**src/rtl/eth_rst_seq.sv**
```systemverilog
// Ethernet reset sequencer.
// Waits for a stable clock-generator lock, then holds the PHY in hardware
// reset for a fixed time and lets it settle before the MAC is released.
// Lock loss at any point past IDLE restarts the whole sequence. A software
// request in RUN re-runs only the PHY reset and settle phases.
module eth_rst_seq #(
  parameter int unsigned LOCK_STABLE_CYCLES = 1024,
  parameter int unsigned PHY_RST_CYCLES     = 1250000,
  parameter int unsigned PHY_WAIT_CYCLES    = 6250,
  parameter int unsigned CNT_W              = 24
) (
  input  logic       clk_in,
  input  logic       rst_in,
  input  logic       clk_locked,
  input  logic       sw_rst_req,
  output logic       phy_rst_n,
  output logic       eth_rst_n,
  output logic       rst_done,
  output logic [2:0] seq_state,
  output logic [7:0] lock_loss_cnt
);

  typedef enum logic [2:0] {
    ST_IDLE     = 3'd0,
    ST_STABLE   = 3'd1,
    ST_PHY_RST  = 3'd2,
    ST_PHY_WAIT = 3'd3,
    ST_RUN      = 3'd4
  } state_e;

  // Last counter value of each timed phase; the phase ends on this count.
  localparam logic [CNT_W-1:0] STABLE_LAST   = CNT_W'(LOCK_STABLE_CYCLES - 32'd1);
  localparam logic [CNT_W-1:0] PHY_RST_LAST  = CNT_W'(PHY_RST_CYCLES - 32'd1);
  localparam logic [CNT_W-1:0] PHY_WAIT_LAST = CNT_W'(PHY_WAIT_CYCLES - 32'd1);
  localparam logic [CNT_W-1:0] CNT_ZERO      = {CNT_W{1'b0}};
  localparam logic [CNT_W-1:0] CNT_ONE       = CNT_W'(1);

  logic             sync1_q;
  logic             sync2_q;
  logic             locked_s;
  state_e           state_q,     state_d;
  logic [CNT_W-1:0] cnt_q,       cnt_d;
  logic             phy_rst_n_q, phy_rst_n_d;
  logic             eth_rst_n_q, eth_rst_n_d;
  logic             rst_done_q,  rst_done_d;
  logic [7:0]       llc_q,       llc_d;

  assign locked_s = sync2_q;

  // Two-flop synchroniser bringing the asynchronous lock flag into clk_in.
  always_ff @(posedge clk_in or negedge rst_in) begin
    if (!rst_in) begin
      sync1_q <= 1'b0;
      sync2_q <= 1'b0;
    end else begin
      sync1_q <= clk_locked;
      sync2_q <= sync1_q;
    end
  end

  // Next-state and phase counter; lock loss outranks every other transition.
  always_comb begin
    state_d = state_q;
    cnt_d   = CNT_ZERO;
    case (state_q)
      ST_IDLE: begin
        if (locked_s) begin
          state_d = ST_STABLE;
        end else begin
          state_d = ST_IDLE;
        end
      end
      ST_STABLE: begin
        if (!locked_s) begin
          state_d = ST_IDLE;
        end else if (cnt_q == STABLE_LAST) begin
          state_d = ST_PHY_RST;
        end else begin
          cnt_d = cnt_q + CNT_ONE;
        end
      end
      ST_PHY_RST: begin
        if (!locked_s) begin
          state_d = ST_IDLE;
        end else if (cnt_q == PHY_RST_LAST) begin
          state_d = ST_PHY_WAIT;
        end else begin
          cnt_d = cnt_q + CNT_ONE;
        end
      end
      ST_PHY_WAIT: begin
        if (!locked_s) begin
          state_d = ST_IDLE;
        end else if (cnt_q == PHY_WAIT_LAST) begin
          state_d = ST_RUN;
        end else begin
          cnt_d = cnt_q + CNT_ONE;
        end
      end
      ST_RUN: begin
        if (!locked_s) begin
          state_d = ST_IDLE;
        end else if (sw_rst_req) begin
          state_d = ST_PHY_RST;
        end else begin
          state_d = ST_RUN;
        end
      end
      default: begin
        state_d = ST_IDLE;
      end
    endcase
  end

  // Output decode from the next state so outputs flip on the same edge as the state.
  always_comb begin
    phy_rst_n_d = 1'b0;
    eth_rst_n_d = 1'b0;
    rst_done_d  = 1'b0;
    case (state_d)
      ST_PHY_WAIT: begin
        phy_rst_n_d = 1'b1;
      end
      ST_RUN: begin
        phy_rst_n_d = 1'b1;
        eth_rst_n_d = 1'b1;
        rst_done_d  = 1'b1;
      end
      default: begin
        phy_rst_n_d = 1'b0;
      end
    endcase
  end

  // Saturating count of lock losses that knock the sequencer out of RUN.
  always_comb begin
    llc_d = llc_q;
    if ((state_q == ST_RUN) && !locked_s && (llc_q != 8'hFF)) begin
      llc_d = llc_q + 8'd1;
    end else begin
      llc_d = llc_q;
    end
  end

  // State, counter and registered outputs.
  always_ff @(posedge clk_in or negedge rst_in) begin
    if (!rst_in) begin
      state_q     <= ST_IDLE;
      cnt_q       <= CNT_ZERO;
      phy_rst_n_q <= 1'b0;
      eth_rst_n_q <= 1'b0;
      rst_done_q  <= 1'b0;
      llc_q       <= 8'd0;
    end else begin
      state_q     <= state_d;
      cnt_q       <= cnt_d;
      phy_rst_n_q <= phy_rst_n_d;
      eth_rst_n_q <= eth_rst_n_d;
      rst_done_q  <= rst_done_d;
      llc_q       <= llc_d;
    end
  end

  assign phy_rst_n     = phy_rst_n_q;
  assign eth_rst_n     = eth_rst_n_q;
  assign rst_done      = rst_done_q;
  assign seq_state     = state_q;
  assign lock_loss_cnt = llc_q;

endmodule
```
**config.mk**
```make
export PLATFORM = ihp-sg13g2
export DESIGN_NAME = eth_rst_seq
export DESIGN_NICKNAME = d
export VERILOG_FILES = /design/src/rtl/eth_rst_seq.sv
export SDC_FILE = /design/constraint.sdc
export NUM_CORES = 1
export LEC_CHECK = 0
export ABC_AREA = 1
export BUFFER_PORTS_ARGS = -buffer_cell sg13g2_buf_2
export CAP_MARGIN = 20
export CORE_MARGIN = 20
export CORE_UTILIZATION = 25
export DETAILED_ROUTE_END_ITERATION = 10
export SYNTH_ARGS = -nofsm -noshare
export SYNTH_HDL_FRONTEND = slang
export SYNTH_SLANG_ARGS = --single-unit
```
**constraint.sdc**
```tcl
create_clock -name clk_in -period 1.45 [get_ports clk_in]
set_input_delay 0.145 -clock clk_in [delete_from_list [all_inputs] [get_ports clk_in]]
set_output_delay 0.145 -clock clk_in [all_outputs]
set_load 0.005 [all_outputs]
```
* Word level (Yosys, flattened, before mapping) *
Cells that the tools add are included.

cells by class
  reductions and logical operators = 5
  multiplexer cells = 19
  $add $sub $neg = 2
  equal/unequal tests = 10

operator list
  kind                     number
  $mux W24                 6
  $pmux W24 S3             1
  $add A24 B1 Y24 const B  1
  $eq A24 B10 Y1 const B   1
  $eq A24 B13 Y1 const B   1
  $eq A24 B21 Y1 const B   1
  $mux W3                  8
  $pmux W3 S5              1
  $eq A3 B2 Y1 const B     3
  $add A8 B1 Y8 const B    1
  $ne A8 B8 Y1 const B     1
  $eq A3 B3 Y1 const B     2
  $eq A3 B1 Y1 const B     1
  $logic_not A3 Y1         1
  $mux W1                  3
  $logic_and A1 B1 Y1      2
  $reduce_or A2 Y1         1
  $logic_not A1 Y1         1

storage, ports and cells
  input bits = 4
  flip-flop bits (word level) = 39
  output and inout bits = 14

* Logic depth before layout (Yosys ltp) *
Gate-level depths: netlist of run 1.

  depth in word-level cells = 7
  gate-level depth with buffers = 12

* Worst setup path before layout of run 1 *
No wires, ideal clock.

  kind = register to register
  start = register cnt_q[0]
  end = register cnt_q[23]
  cell stages (with the launch flop) = 12
  slack = -0.162 ns
  arrival time = 1.492 ns
  cell sequence = dfrbpq_1 -> nand2_2 -> nor3_2 -> nand4_1 -> nor3_2 -> nand3_1 -> nor3_2 -> nand3_1 -> nor3_2 -> nand2_2 -> nand2_2 -> nor2b_2

on the way
  word-level cells in the longest chain between the ends = 4
  elaborated cells between the ends (all ways) = 11

RTL lines
  what                                     RTL line    RTL
  from (decl)                              42          logic [CNT_W-1:0] cnt_q, cnt_d;
  from (signal assigned)                   156         cnt_q <= cnt_d;
  $add A24 B1 Y24 (tied with other cells)  79, 88, 97
  $mux W24, on equally long branches       94, 76, 85
  $mux W24, on equally long branches       92, 74, 83
  $pmux W24 S3 (*)                         65          case (state_q)
  net cnt_d[23]                            42

Mark *: on every way through the listed nets, which the timed path passes. The rest lies on a longest branch.
A chain may end at the register's enable or synchronous reset.

* Final worst setup path of run 1 *
Same ends and word-level chain as after synthesis.

==> results of run 1 <==
==> Yosys cell counts <==
library cell / n / area (sq um)
dfrbpq_1: 38 / 1860
nor2_1: 36 / 261
inv_1: 34 / 185
nand2_1: 22 / 160
nor3_1: 21 / 191
nand3_1: 11 / 99.8
a21oi_1: 10 / 90.7
nand2_2: 5 / 54.4
nor3_2: 5 / 81.6
nor4_1: 5 / 54.4
nand4_1: 4 / 43.5
nor2b_1: 4 / 36.3
inv_2: 3 / 21.8
nand2b_1: 3 / 27.2
xnor2_1: 3 / 43.5
and2_1: 2 / 18.1
buf_1: 2 / 14.5
nand3b_1: 2 / 25.4
nor2_2: 2 / 21.8
o21ai_1: 2 / 18.1
xor2_1: 2 / 29.0
a21o_1: 1 / 12.7
a21oi_2: 1 / 14.5
a221oi_1: 1 / 14.5
nor2b_2: 1 / 12.7
or2_1: 1 / 9.07
==> state kept, by name, indices dropped and copies added, names as in the netlist <==
signal and cells:
cnt_q 24, lock_loss_cnt 8, seq_state 2, locked_s 1
phy_rst_n 1, rst_done 1, sync1_q 1
==> power by group through the flow <==
stage                     clock network [mW]  registers [mW]  logic (mW)
after floorplan                            0            1.44      0.0164
after global routing                   0.578            1.42      0.0581
final                                  0.518            1.42      0.0524
after CTS                              0.534            1.42      0.0497
after global placement                     0            1.44      0.0465
after detailed placement                   0            1.44      0.0463
==> final timing paths <==
path,start,to,slack [ns],cells after the start
max in group asynchronous,rst_in,cnt_q[8],0.92,3
hold / removal,rst_in,cnt_q[16],0.16,1
min in group clk_in,sw_rst_req,rst_done,0.19,3
hold reg to reg,sync1_q,locked_s,0.20,0
setup reg to reg,cnt_q[0],cnt_q[23],-0.02,12
setup / recovery,cnt_q[0],cnt_q[23],-0.02,12
==> worst max-delay path: cells and delay by family, from the launching register on <==
family,cells,cell delay (ns)
and+or+nand+nor,11,1.04
buffers and inverters,1,0.11
DFF,1,0.20
==> repair_timing <==
item	in CTS	in global routing
gates resized for setup	0	24
setup buffers	4	6
endpoints found under the setup margin	4	16
pin swaps	0	8
hold buffers	1	0
hold endpoints to repair	1	0
==> layer usage <==
| layer | GRT usage | vias to the layer above |
|---|---|---|
| Metal1 | - | 868 |
| Metal2 | 0.0817 | 670 |
| Metal3 | 0.0520 | 16 |
| Metal4 | 0 | 0 |
| Metal5 | 0 | - |
==> cells by family (layout without fill, tap and decap cells) <==
family | after synthesis | after routing
buf+inv | 39 | 104
compound gates | 15 | 15
flops | 38 | 38
xor+xnor | 5 | 5
simple gates | 124 | 124
==> cell type report <==
| class | instances | area share |
|---|---|---|
| Clock buffer | 14 | 0.0407 |
| Sequential cell | 38 | 0.456 |
| Clock inverter | 2 | 0.00265 |
| Inverter | 37 | 0.0522 |
| Timing Repair Buffer | 51 | 0.102 |
| Multi-Input combinational cell | 144 | 0.346 |
==> layout by cell type, fill, tap and decap left out, types with 2 or more instances in the layout <==
cell	n
inv_1	34
nor2_1	34
buf_1	33
dfrbpq_1	33
buf_2	22
nand2_1	19
nor3_1	19
nand3_1	11
buf_4	9
nand2_2	8
nor3_2	7
a21oi_1	6
a21oi_2	5
dfrbpq_2	5
nor2_2	4
inv_2	4
nand4_1	4
nor4_2	4
nand2b_1	3
nor2b_1	3
xnor2_1	3
nand3b_1	2
and2_1	2
nor2b_2	2
o21ai_1	2
xor2_1	2
==> summary.md, run 1 <==
| Metric | Value |
|---|---|
| Final wirelength | `5.77 mm` |
| DP Area | `between 3000 and 4000 sq um` |
| Root buf cell | `buf_4` |
| CP cell instances | `nand2_2, nor3_2, nand4_1, nor3_2, nand3_1, nor3_2, nand3_1, buf_2, nor3_2, nand2_2, nand2_2, nor2b_2` |
| Final min period | `~1.5 ns` |
| DR top layer | `Metal4` |
| GPL Wtd Cong | `just under 0.5` |
| Clk Latency, worst-skew pair | `between 0.2 and 0.25 ns` |
| Final setup fails | `5` |
| Max-cap violations | `0` |
| Initial antenna violation count | `0` |
| Logic pwr share | `0.026` |
| Clock power frac | `0.260` |
| Die height | `between 150 and 200 microns` |
| Vias per Instance | `5.43` |
| Largest net degree at the start of global routing | `9` |
| Clk slew on worst S/H paths | `0.04 ns` |
| Final period util | `1.02` |
| Seq/Total Area, Yosys | `0.547` |
| Max Freq | `0.678 GHz` |
| Synthesized area per cell | `roughly 15 sq um` |
| Clock skew | `roughly 0.0083 ns` |
| Final ANT Viol Nets | `0` |
| Die width | `157 microns` |
| Wl on Metal2 | `3.31 mm` |
| Simple-gate portion of the synthesized area | `0.322` |
| CTS H-tree depth | `3` |
| Failing checks | `negative setup slack` |
| Total power | `around 2.0 mW` |
| Area growth, synth to finish | `20.6%` |
| Num ports | `18` |
| Setup crit start kind | `flop` |
| DRT Pass-1 Iters | `4` |
| Placed Instances | `261` |
| Nets | `around 290` |
| Worst rel slew slack | `0.894` |
| Core area | `between 10000 and 15000 sq um` |
| Post-Synthesis Cells | `221` |
| Worst slack, placed | `-0.0180 ns` |
| Syn_nets | `approximately 230` |
| Max VDD drop | `between 7000 and 8000 uV` |
| Via count | `approximately 1600` |
| Area occupied by multi-input gates | `1420 sq um` |
| Final hold slack | `between 0.15 and 0.2 ns` |
| DR WL Metal4 | `around 62 microns` |
| Data required time of the worst path | `around 1.6 ns` |
| Worst setup margin | `-0.0250 ns` |
| Cell Area, Synth | `about 3400 sq um` |
| DP HPWL | `4.24 mm` |
| Max-fanout violation count | `0` |
| Initial DRC count | `just under 80` |
| FF/Latch Area | `about 1900 sq um` |
| Unrepaired setup endpoints after global routing | `true` |
| GRT Residual Overflow | `0` |
| Xor and xnor area share after synthesis | `0.0213` |
| Critical Path Fanout Max | `4` |
| Ant diodes | `0` |
| Reg power frac | `0.713` |
| Endpoint type of the worst setup path | `flop` |
| Routed wire length on Metal3 | `around 2.4 mm` |
| All-Layer GR Usage | `0.0326` |
| Switching share of power | `0.145` |
| Filler cells | `about 890` |
| Pleak | `between 500 and 600 nW` |
| Port Buf Inserts | `17` |
| Share of layout cells above drive strength 1 | `0.248` |
| Setup TNS | `-0.0751 ns` |
| Compound-Gate Fraction of Synth Area | `0.0443` |
| Synth Warn # | `1` |
| Deepest clock path buffer count | `2` |
| Crit path DAT | `around 1.6 ns` |
| Worst slew pin tran | `0.265 ns` |
| Full die area | `24500 sq um` |
| # DRC | `0` |
| WS Path Type | `flop to flop` |
| Yosys reg bits | `38` |
| Hold violation total from the final report | `0` |
| Fin util | `0.311` |
| Max stage delay cell, worst path | `dfrbpq_2` |
| Status | `complete, but fails checks` |
| HP Class | `primary input to asynchronous set/reset pin` |
| Post-synthesis mux area share | `0` |
| Power Density | `485 nW/um^2` |
| Cell mode on critical path | `nor3_2` |
| Cts bufs inserted | `9` |
| Net load switching power | `0.288 mW` |
| Largest family of logic cells by synthesized area | `simple AND/OR/NAND/NOR gates` |
| Routed len/inst | `roughly 20 microns` |
| Initial core utilization | `0.258` |
| Design Area, Final | `just over 4000 sq um` |
| N_taps | `0` |
| Vias in the first global route | `approximately 1600` |
| Cell Int Power | `1.70 mW` |
| Final Non-Filler Cells | `roughly 290` |
| Slowest cell delay on critical path | `about 0.20 ns` |
| Final Max Slew Viols | `0` |
| First-pass GRT wire length | `roughly 9 mm` |
| Num rows | `30` |
| Distinct cell type count after synthesis | `26` |
| TritonCTS Sinks | `38` |
| CTS tree | `done` |
Note: power is estimated with default switching activity, not from simulation.
==> inputs of run 2 (changes only) <==
--- a/config.mk
+++ b/config.mk
@@ -5,11 +5,10 @@
 export SDC_FILE = /design/constraint.sdc
 export NUM_CORES = 1
 export LEC_CHECK = 0
-export ABC_AREA = 1
 export BUFFER_PORTS_ARGS = -buffer_cell sg13g2_buf_2
 export CAP_MARGIN = 20
 export CORE_MARGIN = 20
-export CORE_UTILIZATION = 25
+export CORE_UTILIZATION = 30
 export DETAILED_ROUTE_END_ITERATION = 10
 export SYNTH_ARGS = -nofsm -noshare
 export SYNTH_HDL_FRONTEND = slang
==> summary.md, run 2 <==
| Metric | Value |
|---|---|
| Status | `finished, final reports clean (was complete, but fails checks)` |
| Ant diodes | `0 (unchanged)` |
| Clock skew | `0.00712 ns (was 0.00833 ns)` |
| CP bufs+invs | `1 (unchanged)` |
| DP HPWL | `4.01 mm (was 4.24 mm)` |
| Die width | `147 microns (was 157 microns)` |
| N_taps | `0 (unchanged)` |
| Endpoint type of the worst setup path | `flop (unchanged)` |
| Final setup fails | `0 (was 5)` |
| Worst slew pin tran | `0.216 ns (was 0.265 ns)` |
| Largest net degree at the start of global routing | `9 (unchanged)` |
| Hold path depth | `3` |
| Max-fanout violation count | `0 (unchanged)` |
| Setup crit start kind | `flop (unchanged)` |
| Final wirelength | `5.32 mm (was 5.77 mm)` |
| RR Startpoint | `cnt_q[14] (was cnt_q[0])` |
| Unrepaired setup endpoints after global routing | `false (was true)` |
| Max VDD drop | `5410 uV (was 7250 uV)` |
| Largest family of logic cells by synthesized area | `simple AND/OR/NAND/NOR gates (unchanged)` |
| Initial core utilization | `0.314 (was 0.258)` |
| DR WL Metal4 | `154 microns (was 62 microns)` |
| Synth area leader | `dfrbpq_1 (unchanged)` |
| Reg2reg path depth | `7 (was 12)` |
| Final min period | `1.35 ns (was 1.47 ns)` |
| Full die area | `21500 sq um (was 24500 sq um)` |
| Wl on Metal2 | `3.02 mm (was 3.31 mm)` |
| All-Layer GR Usage | `0.0349 (was 0.0326)` |
| Final period util | `0.932 (was 1.02)` |
| Filler cells | `719 (was 888)` |
| Post-Synthesis Cells | `190 (was 221)` |
| Commonest non-fill, non-tap cell in the layout | `dfrbpq_1` |
| CTS tree | `done (unchanged)` |
| Post-synthesis mux area share | `0 (unchanged)` |
| Nets | `233 (was 285)` |
| Max Freq | `0.740 GHz (was 0.678 GHz)` |
| DRT Pass-1 Iters | `4 (unchanged)` |
| Seq/Total Area, Yosys | `0.544 (was 0.547)` |
| Hold Path End | `seq_state[1]` |
| Initial DRC count | `68 (was 77)` |
| Routed len/inst | `23.2 microns (was 20.2 microns)` |
| Root buf cell | `buf_4 (unchanged)` |
| Hold_sp | `sw_rst_req` |
| Max-cap violations | `0 (unchanged)` |
| Crit path DAT | `1.46 ns (was 1.59 ns)` |
| GPL Wtd Cong | `0.457 (was 0.488)` |
| Most frequent cells in the layout | `dfrbpq_1 (38), nor2_1 (29), buf_2 (18) (was inv_1 (34), nor2_1 (34), buf_1 (33), dfrbpq_1 (33), buf_2 (22))` |
| Power Density | `504 nW/um^2 (was 485 nW/um^2)` |
| Max stage delay cell, worst path | `or4_1 (was dfrbpq_2)` |
| Top reg by flops | `cnt_q (unchanged)` |
| Data required time of the worst path | `1.55 ns (was 1.56 ns)` |
| Cts bufs inserted | `9 (unchanged)` |
| Synth top cells by count | `dfrbpq_1 (38), nor2_1 (29), nand2_1 (16) (was dfrbpq_1 (38), nor2_1 (36), inv_1 (34))` |
| Distinct cell type count after synthesis | `25 (was 26)` |
| Critical Path Fanout Max | `4 (unchanged)` |
| Num ports | `18 (unchanged)` |
| Synth top area cells | `dfrbpq_1 (54%), xor2_1 (6.4%), nor2_1 (6.2%) (was dfrbpq_1 (55%), nor2_1 (7.7%), nor3_1 (5.6%))` |
| Via count | `1401 (was 1554)` |
| Hold violation total from the final report | `0 (unchanged)` |
| Vias in the first global route | `1410 (was 1569)` |
| Die height | `147 microns (was 157 microns)` |
| Simple-gate portion of the synthesized area | `0.282 (was 0.322)` |
| Max FFs per register | `24 (unchanged)` |
| CTS H-tree depth | `3 (unchanged)` |
| Port Buf Inserts | `17 (unchanged)` |
| Pleak | `451 nW (was 581 nW)` |
| Cell Area, Synth | `3420 sq um (was 3400 sq um)` |
| Deepest clock path buffer count | `2 (unchanged)` |
| Clk Latency, worst-skew pair | `0.23 ns (about the same)` |
| Final Max Slew Viols | `0 (unchanged)` |
| CP cell instances | `nor4_2, nand3_1, buf_1, or4_1, a22oi_1, nand3b_1, o21ai_1 (was nand2_2, nor3_2, nand4_1, nor3_2, nand3_1, nor3_2, nand3_1, buf_2, nor3_2, nand2_2, nand2_2, nor2b_2)` |
| Num rows | `27 (was 30)` |
| Vias per Instance | `6.12 (was 5.43)` |
| GRT Residual Overflow | `0 (unchanged)` |
| Setup TNS | `0 ns (was -0.0751 ns)` |
| Area growth, synth to finish | `11.5% (was 20.6%)` |
| First-pass GRT wire length | `8.38 mm (was 9.00 mm)` |
| Reg-to-reg slack, setup | `0.1 ns (was -0.02 ns)` |
| Compound-Gate Fraction of Synth Area | `0.0387 (was 0.0443)` |
| Yosys reg bits | `38 (unchanged)` |
| Final ANT Viol Nets | `0 (unchanged)` |
| Share of layout cells above drive strength 1 | `0.144 (was 0.248)` |
| Design Area, Final | `3810 sq um (was 4100 sq um)` |
| Syn_nets | `194 (was 225)` |
| Top delay family on crit path | `simple AND/OR/NAND/NOR gates (unchanged)` |
| # DRC | `0 (unchanged)` |
| Initial antenna violation count | `0 (unchanged)` |
| Slowest cell delay on critical path | `0.23 ns (was 0.20 ns)` |
| WS Path Type | `flop to flop (unchanged)` |
| Xor and xnor area share after synthesis | `0.119 (was 0.0213)` |
| Synth top area share | `0.544 (was 0.547)` |
| Worst reg2reg path endpoint | `phy_rst_n (was cnt_q[23])` |
| Main flop type after synthesis | `dfrbpq_1 (unchanged)` |
| Routed wire length on Metal3 | `2.14 mm (was 2.40 mm)` |
| Worst rel slew slack | `0.914 (was 0.894)` |
| Core area | `10900 sq um (was 13200 sq um)` |
| Count leader, synth | `dfrbpq_1 (unchanged)` |
| Synth Warn # | `1 (unchanged)` |
| Synthesized area per cell | `18.0 sq um (was 15.4 sq um)` |
| DP Area | `3630 sq um (was 3730 sq um)` |
| HP Class | `primary input to flop (was primary input to asynchronous set/reset pin)` |
| TritonCTS Sinks | `38 (unchanged)` |
| Clk slew on worst S/H paths | `0.04 ns (about the same)` |
-- run 2: per-stage QoR --
stage,worst slack [ns],hold WS [ns],power (mW),util,instances
after detailed placement,0.106,0.185,1.48,0.334,215
final,0.0990,0.117,1.92,0.351,229
after global placement,0.116,0.185,1.48,0.334,215
after global routing,0.000592,0.118,1.97,0.351,229
after floorplan,0.252,0.177,1.45,-,190
after CTS,0.0662,0.113,1.94,0.349,227
-- run 2: worst max-delay path by stage --
stage	slack [ns]	end	depth (start not counted)	from
2_1_floorplan	0.25	cnt_q[20]	6	cnt_q[4]
3_3_place_gp	0.12	seq_state[1]	5	cnt_q[4]
3_5_place_dp	0.11	seq_state[1]	5	cnt_q[4]
4_1_cts	0.07	seq_state[1]	5	cnt_q[19]
5_1_grt	0.0006	seq_state[1]	5	cnt_q[6]
6_report	0.1	phy_rst_n	7	cnt_q[14]
-- run 2: timing repair --
action / in CTS / in global routing
setup buffers: 0 / 2
hold buffers: 1 / 0
resized for setup: 0 / 1
setup endpoints to repair: 0 / 2
endpoints found under the hold margin: 1 / 0
-- run 2: layout make-up --
class / instances / area (sq um) / area share
Clock inverter: 2 / 10.9 / 0.00285
Clock buffer: 9 / 131 / 0.0343
Sequential cell: 38 / 1860 / 0.488
Timing Repair Buffer: 31 / 267 / 0.0699
Inverter: 6 / 32.7 / 0.00856
Multi-Input combinational cell: 143 / 1510 / 0.396
-- run 2: cell families (layout without fill, tap and decap cells) --
family | after synthesis | count (layout)
buf+inv | 9 | 48
xor+xnor | 28 | 28
flops | 38 | 38
simple gates | 102 | 102
compound gates | 13 | 13
-- run 2: metal layers --
layer	track usage	part of all wire
Metal5	0	0
Metal4	0	0.029
Metal3	0.0519	0.40
Metal2	0.0930	0.57
-- run 2: report_power, final --
group | total [mW] | internal (mW) | switching, mW
combinational | 0.0379 | 0.0118 | 0.0261
clock | 0.463 | 0.231 | 0.232
sequential | 1.42 | 1.42 | 0.00469
-- run 2: worst reg2reg max path, delay by kind of cell, from the launching register on --
kind | cells | stage delay, ns
AND/OR/NAND/NOR | 4 | 0.71
flip-flops | 1 | 0.22
AO/OA/AOI/OAI | 2 | 0.17
buffers and inverters | 1 | 0.13
